### config.mk
export PLATFORM = asap7
export DESIGN_NAME = msrv_pc_gen_unit
export DESIGN_NICKNAME = d
export VERILOG_FILES = /design/src/rtl/msrv_pc_gen_unit.sv
export SDC_FILE = /design/constraint.sdc
export NUM_CORES = 1
export LEC_CHECK = 0
export BUFFER_PORTS_ARGS = -buffer_cell BUFx2_ASAP7_75t_R
export CAP_MARGIN = 20
export CORE_UTILIZATION = 44
export CORNER = WC
export DETAILED_ROUTE_END_ITERATION = 16
export PLACE_DENSITY = 0.92
export SYNTH_ARGS = -nofsm -noshare
export SYNTH_HDL_FRONTEND = slang
export SYNTH_SLANG_ARGS = --single-unit
### constraint.sdc
# times in ps, capacitances in fF
create_clock -name ms_risc32_mp_clk_in -period 460 [get_ports ms_risc32_mp_clk_in]
set_input_delay 69 -clock ms_risc32_mp_clk_in [delete_from_list [all_inputs] [get_ports ms_risc32_mp_clk_in]]
set_output_delay 69 -clock ms_risc32_mp_clk_in [all_outputs]
set_load 0.5 [all_outputs]
### src/rtl/msrv_pc_gen_unit.sv
`default_nettype none
// +---------------------------------------------------------------------------+
// | msrv_pc_gen_unit: next-PC mux, PC register, boot hold and fetch handshake |
// | Revision: 1.0                                                             |
// +---------------------------------------------------------------------------+
module msrv_pc_gen_unit #(
  parameter int              XLEN        = 32,
  parameter logic [XLEN-1:0] RESET_VEC   = '0,
  parameter bit              C_EXT       = 1'b0,
  parameter int              BOOT_CYCLES = 2,
  parameter int              CNT_W       = 8
) (
  input  logic             ms_risc32_mp_clk_in,
  input  logic             ms_risc32_mp_rst_in,
  input  logic [1:0]       pc_src_in,
  input  logic [XLEN-1:0]  epc_in,
  input  logic [XLEN-1:0]  trap_address_in,
  input  logic             branch_taken_in,
  input  logic [XLEN-1:0]  iaddr_in,
  input  logic             ahb_ready_in,
  output logic [XLEN-1:0]  pc_out,
  output logic [XLEN-1:0]  pc_plus_4_out,
  output logic [XLEN-1:0]  pc_mux_out,
  output logic [XLEN-1:0]  iaddr_out,
  output logic             fetch_valid_out,
  output logic             misaligned_instr_out,
  output logic [CNT_W-1:0] redirect_count_out
);

  localparam int              c_BW      = (BOOT_CYCLES < 2) ? 1 : $clog2(BOOT_CYCLES + 1);
  localparam logic [XLEN-1:0] c_FOUR    = XLEN'(4);
  localparam logic [XLEN-1:0] c_HW_MASK = ~XLEN'(1);

  typedef enum logic [1:0] {
    ST_BOOT  = 2'd0,
    ST_RUN   = 2'd1,
    ST_STALL = 2'd2
  } state_t;

  state_t           r_state;
  state_t           w_state_nxt;
  logic [c_BW-1:0]  r_boot_cnt;
  logic [XLEN-1:0]  r_pc;
  logic             r_misaligned;
  logic [CNT_W-1:0] r_redirect_cnt;

  logic [XLEN-1:0]  w_pc_plus_4;
  logic [XLEN-1:0]  w_pc_mux;
  logic             w_misaligned;
  logic             w_active;
  logic             w_update;
  logic             w_redirect;
  logic             w_fetch_valid;

  always_comb begin
    w_pc_plus_4 = r_pc + c_FOUR;
    w_pc_mux    = w_pc_plus_4;
    case (pc_src_in)
      2'b00:   w_pc_mux = RESET_VEC;
      2'b01:   w_pc_mux = epc_in;
      2'b10:   w_pc_mux = trap_address_in;
      default: w_pc_mux = branch_taken_in ? (iaddr_in & c_HW_MASK) : w_pc_plus_4;
    endcase
  end

  always_comb begin
    w_misaligned = (pc_src_in == 2'b11) && branch_taken_in && (C_EXT == 1'b0) && iaddr_in[1];
    // The releasing cycle of a stall updates the PC directly, hence STALL counts as active.
    w_active     = ((r_state == ST_RUN) || (r_state == ST_STALL)) && ahb_ready_in;
    w_update     = w_active && !w_misaligned;
    w_redirect   = (pc_src_in != 2'b11) || branch_taken_in;
  end

  always_comb begin
    w_state_nxt   = r_state;
    w_fetch_valid = 1'b0;
    case (r_state)
      ST_BOOT: begin
        if (r_boot_cnt <= c_BW'(1)) w_state_nxt = ST_RUN;
      end
      ST_RUN: begin
        w_fetch_valid = 1'b1;
        if (!ahb_ready_in) w_state_nxt = ST_STALL;
      end
      ST_STALL: begin
        w_fetch_valid = 1'b1;
        if (ahb_ready_in) w_state_nxt = ST_RUN;
      end
      default: w_state_nxt = ST_RUN;
    endcase
  end

  always_ff @(posedge ms_risc32_mp_clk_in) begin
    if (ms_risc32_mp_rst_in) begin
      r_state        <= (BOOT_CYCLES > 0) ? ST_BOOT : ST_RUN;
      r_boot_cnt     <= c_BW'(BOOT_CYCLES);
      r_pc           <= RESET_VEC;
      r_misaligned   <= 1'b0;
      r_redirect_cnt <= '0;
    end else begin
      r_state      <= w_state_nxt;
      r_misaligned <= w_active && w_misaligned;
      if (r_state == ST_BOOT) r_boot_cnt <= r_boot_cnt - c_BW'(1);
      // Instructions are at least halfword aligned, so bit 0 never reaches the PC.
      if (w_update) r_pc <= w_pc_mux & c_HW_MASK;
      if (w_update && w_redirect && (r_redirect_cnt != {CNT_W{1'b1}}))
        r_redirect_cnt <= r_redirect_cnt + CNT_W'(1);
    end
  end

  assign pc_out               = r_pc;
  assign pc_plus_4_out        = w_pc_plus_4;
  assign pc_mux_out           = w_pc_mux;
  assign iaddr_out            = (r_state == ST_BOOT) ? RESET_VEC : r_pc;
  assign fetch_valid_out      = w_fetch_valid;
  assign misaligned_instr_out = r_misaligned;
  assign redirect_count_out   = r_redirect_cnt;

endmodule
`default_nettype wire

==> metrics, run 1 <==
status=finished, violations left; violated checks=negative setup slack; largest family of logic cells by synthesized area=compound AO/OA/AOI/OAI gates; area of the multi-input gates=37.5 um^2; PnR worst setup slack=-113 ps; number of max-cap violations=0; final setup vio count=53; Worst EP required=between 300 and 400 ps; Root Driver=BUFx4; reg2reg start=pc_out[3]; R2R Setup Slk=~6.1 ps; CP startpoint=pc_out[3]; XOR/XNOR Fraction of Synth Area=~4.1%; static leakage=between 1000 and 1500 nW; I/O Pins=240; Seq/Total Area, Yosys=between 20% and 30%; drt wl/cell=between 2 and 2.5 um; Clock Latency Late Sink=between 80 and 90 ps; critical path endpoint category=output pin; Pwr Total=433 uW; peak supply drop=approximately 2.3 mV; Fill cells=roughly 680; NumNets Final=between 800 and 900; M2 Wirelength=around 560 um; Routed WL=about 1800 um; Top FF cell, synth=DFFHQNx1; CTS Buf Count=5; Tightest Hold Check Type=primary input to flip-flop; crit-path max FO=7; # diodes=0; Sum Neg Setup Slack=-4464 ps; CTS clock-pin slew for the worst setup and hold paths=approximately 44 ps; M3 wire length=~850 um; die extent in y=13.6 um; CTS max path bufs=2; number of global-route vias before repair=~5600; post-synth cell types=33; DP Cell Count=roughly 820; Detailed Route Iter0 Violations=between 80 and 90; first-pass GRT wire length=about 2700 um; Yosys reg bits=between 40 and 50; Total GRT Usage=a little under an eighth; worst slack, placed=-30.6 ps; Core Region=roughly 130 um^2; Adder-Cell Fraction of Synth Area=0%; die area=185 um^2; layout cell share with drive strength beyond 1=around 57%; critical path startpoint category=flip-flop; Initial Util=a little under half; row cnt=42; compound-gate portion of the synthesized area=roughly a third; cell area after synthesis=a little under 60 um^2; M4 routed WL=about 280 um; simple-gate area share of the yosys netlist=about a quarter; Reg2Reg Capture Point=pc_out[16]; DRC violations left=0; grt ovf=0; Layout Cells excl Fill=839; Worst Skew=approximately 6.5 ps; R2R cell count=7; max-slew violations=0; Final period util=125%; Synth Instances=slightly above 500; syn avg cell area=0.116 um^2; TritonCTS clock tree=done; RD Place Congestion=0.560; critical path type=flip-flop to output pin; final hold viol count=0; Pwr Density=around 5400 nW/um^2; Layout area overhead=35.3%; CP endpoint=pc_plus_4_out[26]; Slew @ Worst Pin=roughly 180 ps; asr flop ratio synth=0%; DP HPWL=1480 um; die width=between 10 and 15 um; Antenna Nets Post-Route=0; largest net degree at the start of global routing=41; Crit path arrival time=504 ps; drt pass-1 iters=4; Storage cell area=between 10 and 15 um^2; FMAX=roughly 1700 MHz; H-tree Lvls=2; RSZ-0062 raised after global routing=true; Relative slew margins=between 40% and 50%; total number of vias=around 6000; post-route minimum period=around 570 ps; Port Buffers=between 200 and 250; vias per cell=around 7.0; clock sink total=between 40 and 50; yosys warns=1
-- report_power, final --
group / internal (mW) / switching (mW)
combinational: 0.133 / 0.113
clock: 0.0204 / 0.0311
sequential: 0.121 / 0.0138
-- final cells by class --
cell class / instances / area share [%]
Timing Repair Buffer: 317 / 30.5
Multi-Input combinational cell: 335 / 46.7
Tie cell: 3 / 0.163
Tap cell: 84 / 3.05
Clock inverter: 2 / 0.218
Sequential cell: 44 / 16.0
Inverter: 48 / 2.63
Clock buffer: 6 / 0.780
-- worst max-delay path, stage by stage (launching register included) --
cell	delay, ps
DFFHQNx1	85
OR5x2	103
BUFx3	41
OR3x2	70
OR3x1	57
AND2x2	36
BUFx2	28
-- timing repair --
item / 4_1_cts / 5_1_grt
endpoints found under the setup margin: 79 / 59
gates cloned: 0 / 0
resized for setup: 27 / 29
pin swaps: 8 / 23
hold buffers: 0 / 0
setup buffers: 3 / 13
-- sequential cells by signal, indices dropped and copies added (netlist names) --
name / count
misaligned_instr_out: 1
redirect_count_out: 8
r_boot_cnt: 2
r_state: 2
pc_out: 31
-- routing by layer --
layer	GRT usage (%)	vias up	share of wire, %
M5	3.38	0	5.6
M6	0	0	0
M7	0	-	0
M4	4.96	137	16
M1	-	2243	-
M3	23.6	535	47
M2	23.2	2962	31
-- per-stage QoR --
stage                     instance area [um^2]  hold slack (ps)  util, %
after floorplan                           59.6             72.3        -
after global placement                    77.6              104     59.2
after detailed placement                  77.6              104     59.2
after CTS                                 79.0             6.82     60.3
after global routing                      80.4             3.88     61.3
final                                     80.4             6.38     61.3
-- cells by family after synthesis --
kind of cell	count (synthesis)
and+or+nand+nor	168
DFF	44
other	1
buffers and inverters	133
xor gates and xnor gates	15
AOI/OAI and AO/OA	152
-- synthesized netlist by cell type, types with 6 or more instances --
master    number  area [um^2]
OAI21x1       15         1.75
OA21x2         7        0.714
OR3x1         21         1.84
OR5x1          6        0.700
BUFx2         68         4.96
INVx1         48         2.10
OR2x2         11        0.962
BUFx6f         9         1.31
AO22x1        53         6.95
NAND2x1       38         3.32
XNOR2x2       10         1.60
BUFx3          8        0.700
OA211x2       29         3.38
NOR2x1        39         3.41
OR4x1         17         1.74
AND2x2        19         1.66
AO21x2         7        0.714
AO31x2        11         2.57
DFFHQNx1      44         12.8
AO21x1        17         1.49
AND3x1        10        0.875
-- worst min-delay path by stage --
| stage | cells after the start | startpoint | endpoint | slack [ps] |
|---|---|---|---|---|
| finish | 2 | ahb_ready_in | misaligned_instr_out | 6 |
| global route | 2 | ahb_ready_in | misaligned_instr_out | 4 |
| CTS | 2 | ahb_ready_in | misaligned_instr_out | 7 |
| global placement | 2 | ahb_ready_in | misaligned_instr_out | 104 |
| detailed placement | 2 | ahb_ready_in | misaligned_instr_out | 104 |
| floorplan | 1 | ahb_ready_in | misaligned_instr_out | 72 |
-- cell usage in the layout, fill, tap and decap left out, drive strengths merged --
cell type	netlist	layout
AND2	19	19
AND3	10	10
AND4	3	3
AO21	24	24
AO22	53	53
AO221	2	2
AO222	2	2
AO31	11	11
AO32	3	3
AOI211	4	4
AOI221	2	2
BUF	85	323
DFFHQN	44	44
INV	48	50
NAND2	38	38
NOR2	39	39
NOR3	1	1
OA21	7	7
OA211	29	29
OAI21	15	15
OR2	11	11
OR3	21	21
OR4	19	19
OR5	7	7
TIELO	1	3
XNOR2	13	13
XOR2	2	2
Note: power is estimated with default switching activity, not from simulation.
==> run 2: changes to the inputs <==
CORE_UTILIZATION = 48   (was 44)
PLACE_DENSITY = 0.95   (was 0.92)
clock period = 560 ps   (was 460 ps; I/O delays follow)
==> metrics, run 2 (synthesis results as in run 1) <==
status=finished, violations left (unchanged); violated checks=negative setup slack (unchanged); Slew @ Worst Pin=176 ps (was 180 ps); TritonCTS clock tree=done (unchanged); CP max stage cell=OR5x2 (unchanged); Detailed Route Iter0 Violations=86 (unchanged); Sum Neg Setup Slack=-604 ps (was -4464 ps); area of the multi-input gates=37.7 um^2 (was 37.5 um^2); die extent in y=13.1 um (was 13.6 um); critical path endpoint category=output pin (unchanged); peak supply drop=2.79 mV (was 2.33 mV); DP HPWL=1470 um (was 1480 um); grt ovf=0 (unchanged); Port Buffers=235 (unchanged); Buf/Inv on CP=2 (unchanged); Worst Skew=7.07 ps (was 6.46 ps); max-slew violations=0 (unchanged); PnR worst setup slack=-31.2 ps (was -113 ps); RSZ-0062 raised after global routing=true (unchanged); number of global-route vias before repair=5694 (was 5576); # diodes=0 (unchanged); Root Driver=BUFx4 (unchanged); commonest non-fill, non-tap cell in the layout=BUFx2 (unchanged); die width=13.1 um (was 13.6 um); Final period util=106%; drt pass-1 iters=3 (was 4); H-tree Lvls=2 (unchanged); drt wl/cell=2.27 um (was 2.13 um); vias per cell=7.35 (was 7.00); total number of vias=5996 (was 5877); final hold viol count=0 (unchanged); CTS clock-pin slew for the worst setup and hold paths=45 ps (was 44 ps); max FFs per register=31 (unchanged); clock sink total=44 (unchanged); NumNets Final=837 (was 856); most frequent cells in the layout=BUFx2, AO22x1, INVx1 (was BUFx2, AO22x1, BUFx3); Fin Hold WS=22.1 ps (was 6.38 ps); slowest stage delay, CP=114 ps (was 103 ps); crit-path max FO=8 (was 7); placed cell area=74.6 um^2 (was 77.6 um^2); FMAX=1690 MHz; first-pass GRT wire length=2860 um (was 2650 um); worst slack, placed=36.4 ps (was -30.6 ps); DRC violations left=0 (unchanged); number of max-cap violations=0 (unchanged); Tightest Hold Check Type=primary input to flip-flop (unchanged); row cnt=40 (was 42); Critical Path, Cell by Cell=OR5x2, BUFx6f, OR5x1, XNOR2x1, AO21x2, BUFx3 (was OR5x2, BUFx3, OR3x2, OR3x1, AND2x2, BUFx2); Layout Cells excl Fill=816 (was 839); Core Region=120 um^2 (was 131 um^2); M4 routed WL=256 um (was 279 um); M2 Wirelength=591 um (was 564 um); die area=172 um^2 (was 185 um^2); Fill cells=567 (was 684); Top delay family on crit path=simple AND/OR/NAND/NOR gates (unchanged); Crit path arrival time=507 ps (was 504 ps); post-route minimum period=roughly 590 ps; Antenna Nets Post-Route=0 (unchanged); static leakage=1080 nW (was 1140 nW); Routed WL=1850 um (was 1790 um); Clock Latency Late Sink=84 ps (was 85 ps); Initial Util=49.7% (was 45.3%); layout cell share with drive strength beyond 1=55.4% (was 56.7%); critical path type=flip-flop to output pin (unchanged); Pwr Density=4440 nW/um^2 (was 5390 nW/um^2); post-route design area=78.3 um^2 (was 80.4 um^2); Relative slew margins=44.9% (was 43.9%); Total GRT Usage=12.5% (was 11.3%); RD Place Congestion=0.574 (was 0.560); final setup vio count=33 (was 53); DP Cell Count=778 (was 818); CTS max path bufs=2 (unchanged); critical path startpoint category=flip-flop (unchanged); M3 wire length=891 um (was 847 um); largest net degree at the start of global routing=33 (was 41); Worst EP required=476 ps (was 391 ps); Storage cell area=12.8 um^2 (unchanged); CTS Buf Count=5 (unchanged); I/O Pins=240 (unchanged); Layout area overhead=31.8% (was 35.3%)
==> run 2: cell types whose count changed in the layout (fill, tap and decap cells not counted), moves of 2 or more <==
cell / change
BUFx2: -7
BUFx3: -9
BUFx6f: -6
INVx3: +2
==> run 2: final cells by class <==
class | count | share of cell area, %
multi-input combinational | 337 | 48.2
timing repair buffer | 296 | 28.7
sequential | 44 | 16.4
tap | 80 | 2.98
inverter | 48 | 2.68
clock buffer | 5 | 0.652
clock inverter | 3 | 0.279
tie | 3 | 0.168
==> run 2: worst reg2reg max path: stages (launching register included) <==
cell and delay [ps]:
DFFHQNx1 85, OR5x2 114, BUFx3 43, OR4x1 73, OR2x2 49, AO31x2 32, BUFx2 28, BUFx2 27
OA211x2 47
==> run 2: where the power goes <==
group	internal (mW)	switching, mW	total [mW]
logic	0.103	0.0899	0.194
clock network	0.0145	0.0255	0.0400
registers	0.0992	0.0144	0.114
==> run 2: repair_timing <==
item,4_1_cts,5_1_grt
setup endpoints to repair,38,42
gates resized for setup,37,6
pin swaps,22,13
cloned,2,0
hold buffers,0,0
setup buffers,18,10
==> run 2: final timing paths <==
kind | cells past startpoint | startpoint | endpoint | slack, ps
worst min register to register | 2 | redirect_count_out[5] | redirect_count_out[5] | 108
worst max-delay path | 6 | pc_out[3] | pc_mux_out[14] | -31
worst min-delay path | 2 | ahb_ready_in | misaligned_instr_out | 22
worst max register to register | 8 | pc_out[3] | pc_out[19] | 62
==> run 2: layer usage <==
layer | up-vias | global-route usage (%) | share of wire, %
M7 | - | 0 | 0
M6 | 0 | 0 | 0
M5 | 0 | 4.50 | 5.9
M4 | 141 | 5.38 | 14
M3 | 587 | 25.4 | 48
M2 | 3056 | 25.5 | 32
M1 | 2212 | - | -
==> run 2: stage by stage <==
| step | utilization, % | power [mW] |
|---|---|---|
| 3_3_place_gp | 62.4 | 0.296 |
| 5_1_grt | 65.5 | 0.360 |
| 3_5_place_dp | 62.4 | 0.300 |
| 4_1_cts | 64.8 | 0.344 |
| 6_report | 65.5 | 0.348 |
| 2_1_floorplan | - | 0.251 |
==> run 3: changes to the inputs <==
BUFFER_PORTS_ARGS = -buffer_cell BUFx3_ASAP7_75t_R   (was -buffer_cell BUFx2_ASAP7_75t_R)
==> metrics, run 3 (synthesis results as in run 1) <==
switching share of power=35.5% (was 37.3%); PnR worst setup slack=-25.2 ps (was -31.2 ps); Sequential Power Share=30.9% (was 32.7%); M2 Wirelength=609 um (was 591 um); NumNets Final=831 (was 837); peak supply drop=2.88 mV (was 2.79 mV); Detailed Route Iter0 Violations=126 (was 86); CTS clock-pin slew for the worst setup and hold paths=41 ps (was 45 ps); drt wl/cell=2.30 um (was 2.27 um); Relative slew margins=41.7% (was 44.9%); Pwr Density=4520 nW/um^2 (was 4440 nW/um^2); Final period util=104% (was 106%); commonest non-fill, non-tap cell in the layout=BUFx3 (was BUFx2); Core Region=120 um^2 (unchanged); most frequent cells in the layout=BUFx3, AO22x1, INVx1 (was BUFx2, AO22x1, INVx1); Reg2Reg Capture Point=pc_out[22] (was pc_out[19]); RD Place Congestion=0.560 (was 0.574); drt pass-1 iters=3 (unchanged); grt ovf=0 (unchanged); Antenna Nets Post-Route=0 (unchanged); die extent in y=13.1 um (unchanged); # diodes=0 (unchanged); critical path type=flip-flop to output pin (unchanged); max FFs per register=31 (unchanged); largest net degree at the start of global routing=40 (was 33); Fin Hold WS=20.1 ps (was 22.1 ps); Combinational Power Share=56.9% (was 55.8%); crit-path max FO=11 (was 8); clock sink total=44 (unchanged); hold buffers post-CTS=0 (unchanged); placed cell area=77.8 um^2 (was 74.6 um^2); Layout Cells excl Fill=810 (was 816); RSZ-0062 raised after global routing=true (unchanged); H-tree Lvls=2 (unchanged); Root Driver=BUFx4 (unchanged); M4 routed WL=248 um (was 256 um); number of global-route vias before repair=5646 (was 5694); Crit path arrival time=501 ps (was 507 ps); final hold viol count=0 (unchanged); post-route minimum period=585 ps (was 591 ps); M3 wire length=887 um (was 891 um); first-pass GRT wire length=2860 um (about the same); layout cell share with drive strength beyond 1=55.5% (was 55.4%); Layout area overhead=36.5% (was 31.8%); row cnt=40 (unchanged); Routed WL=1860 um (was 1850 um); DP Cell Count=776 (was 778); R2R cell count=5 (was 8); Initial Util=49.7% (unchanged); CTS Buf Count=5 (unchanged); die area=172 um^2 (unchanged); TritonCTS clock tree=done (unchanged); critical path startpoint category=flip-flop (unchanged); R2R Setup Slk=86 ps (was 62 ps); DRC violations left=0 (unchanged); post-route design area=81.1 um^2 (was 78.3 um^2); FMAX=1710 MHz (was 1690 MHz); Worst EP required=476 ps (about the same); CTS max path bufs=2 (unchanged); die width=13.1 um (unchanged); static leakage=1230 nW (was 1080 nW); I/O Pins=240 (unchanged); total number of vias=5889 (was 5996); final setup vio count=34 (was 33); status=finished, violations left (unchanged); violated checks=negative setup slack (unchanged); DP HPWL=1480 um (was 1470 um); Hold Path Origin=ahb_ready_in (unchanged); vias per cell=7.27 (was 7.35); Sw Pwr=130 uW (about the same); reg2reg start=r_state[1] (was pc_out[3]); clock share of power=12.2% (was 11.5%); critical path endpoint category=output pin (unchanged); Port Buffers=235 (unchanged); Hold Path Stages=2 (unchanged); Layout Utilization=67.8% (was 65.5%); Total GRT Usage=12.5% (about the same); Clock Latency Late Sink=83 ps (was 84 ps); Slew @ Worst Pin=187 ps (was 176 ps); Worst Skew=6.02 ps (was 7.07 ps); number of max-cap violations=0 (unchanged); Tightest Hold Check Type=primary input to flip-flop (unchanged); max-slew violations=0 (unchanged); Power Internal=235 uW (was 217 uW); WHS Endpoint=misaligned_instr_out (unchanged)
-- run 3: power by group through the flow --
stage / Sequential, mW / Combinational (mW) / Clock [mW]
finish: 0.113 / 0.209 / 0.0447
detailed placement: 0.118 / 0.199 / 0
CTS: 0.113 / 0.206 / 0.0447
global placement: 0.118 / 0.195 / 0
global route: 0.114 / 0.218 / 0.0465
floorplan: 0.116 / 0.134 / 0
-- run 3: worst max path at each step --
stage | from | to | slack [ps]
floorplan | pc_out[2] | pc_plus_4_out[23] | 73
global placement | pc_out[6] | pc_mux_out[14] | 49
detailed placement | pc_out[6] | pc_mux_out[14] | 45
CTS | pc_out[2] | pc_mux_out[21] | -26
global route | pc_out[5] | pc_mux_out[21] | -38
finish | pc_out[5] | pc_mux_out[30] | -25
-- run 3: area by class of cell --
type                            instances  area [um^2]
Tap cell                               80         2.33
Clock buffer                            7        0.787
Clock inverter                          1       0.0729
Sequential cell                        44         12.8
Tie cell                                3        0.131
Timing Repair Buffer                  292         25.3
Fill cell                             582         38.5
Multi-Input combinational cell        335         37.5
Inverter                               48         2.11
-- run 3: per-stage QoR --
stage | total power, mW | setup TNS, ps | setup WS, ps
after floorplan | 0.251 | 0 | 73.0
after global placement | 0.313 | 0 | 49.3
after detailed placement | 0.317 | 0 | 44.7
after CTS | 0.364 | -490 | -26.4
after global routing | 0.379 | -915 | -37.7
final | 0.367 | -451 | -25.2
-- run 3: worst max-delay path, stage by stage (launching register included) --
cell and delay [ps]:
DFFHQNx1 86, OR5x2 102, OR4x2 105, OR3x1 63
AO31x2 36, BUFx3 26
-- run 3: what timing repair did --
item                       4_1_cts  5_1_grt
pin swaps                       14       12
setup buffers                   21        6
setup endpoints to repair       39       41
resized for setup               11        6
-- run 3: per-layer routing --
metal  vias to the layer above  GRT usage, %  part of all wire [%]
M1                        2194             -                     -
M6                           0             0                     0
M7                           -             0                     0
M4                         148          5.38                    13
M5                           0          4.87                   6.3
M3                         537          24.7                    48
M2                        3010          26.1                    33
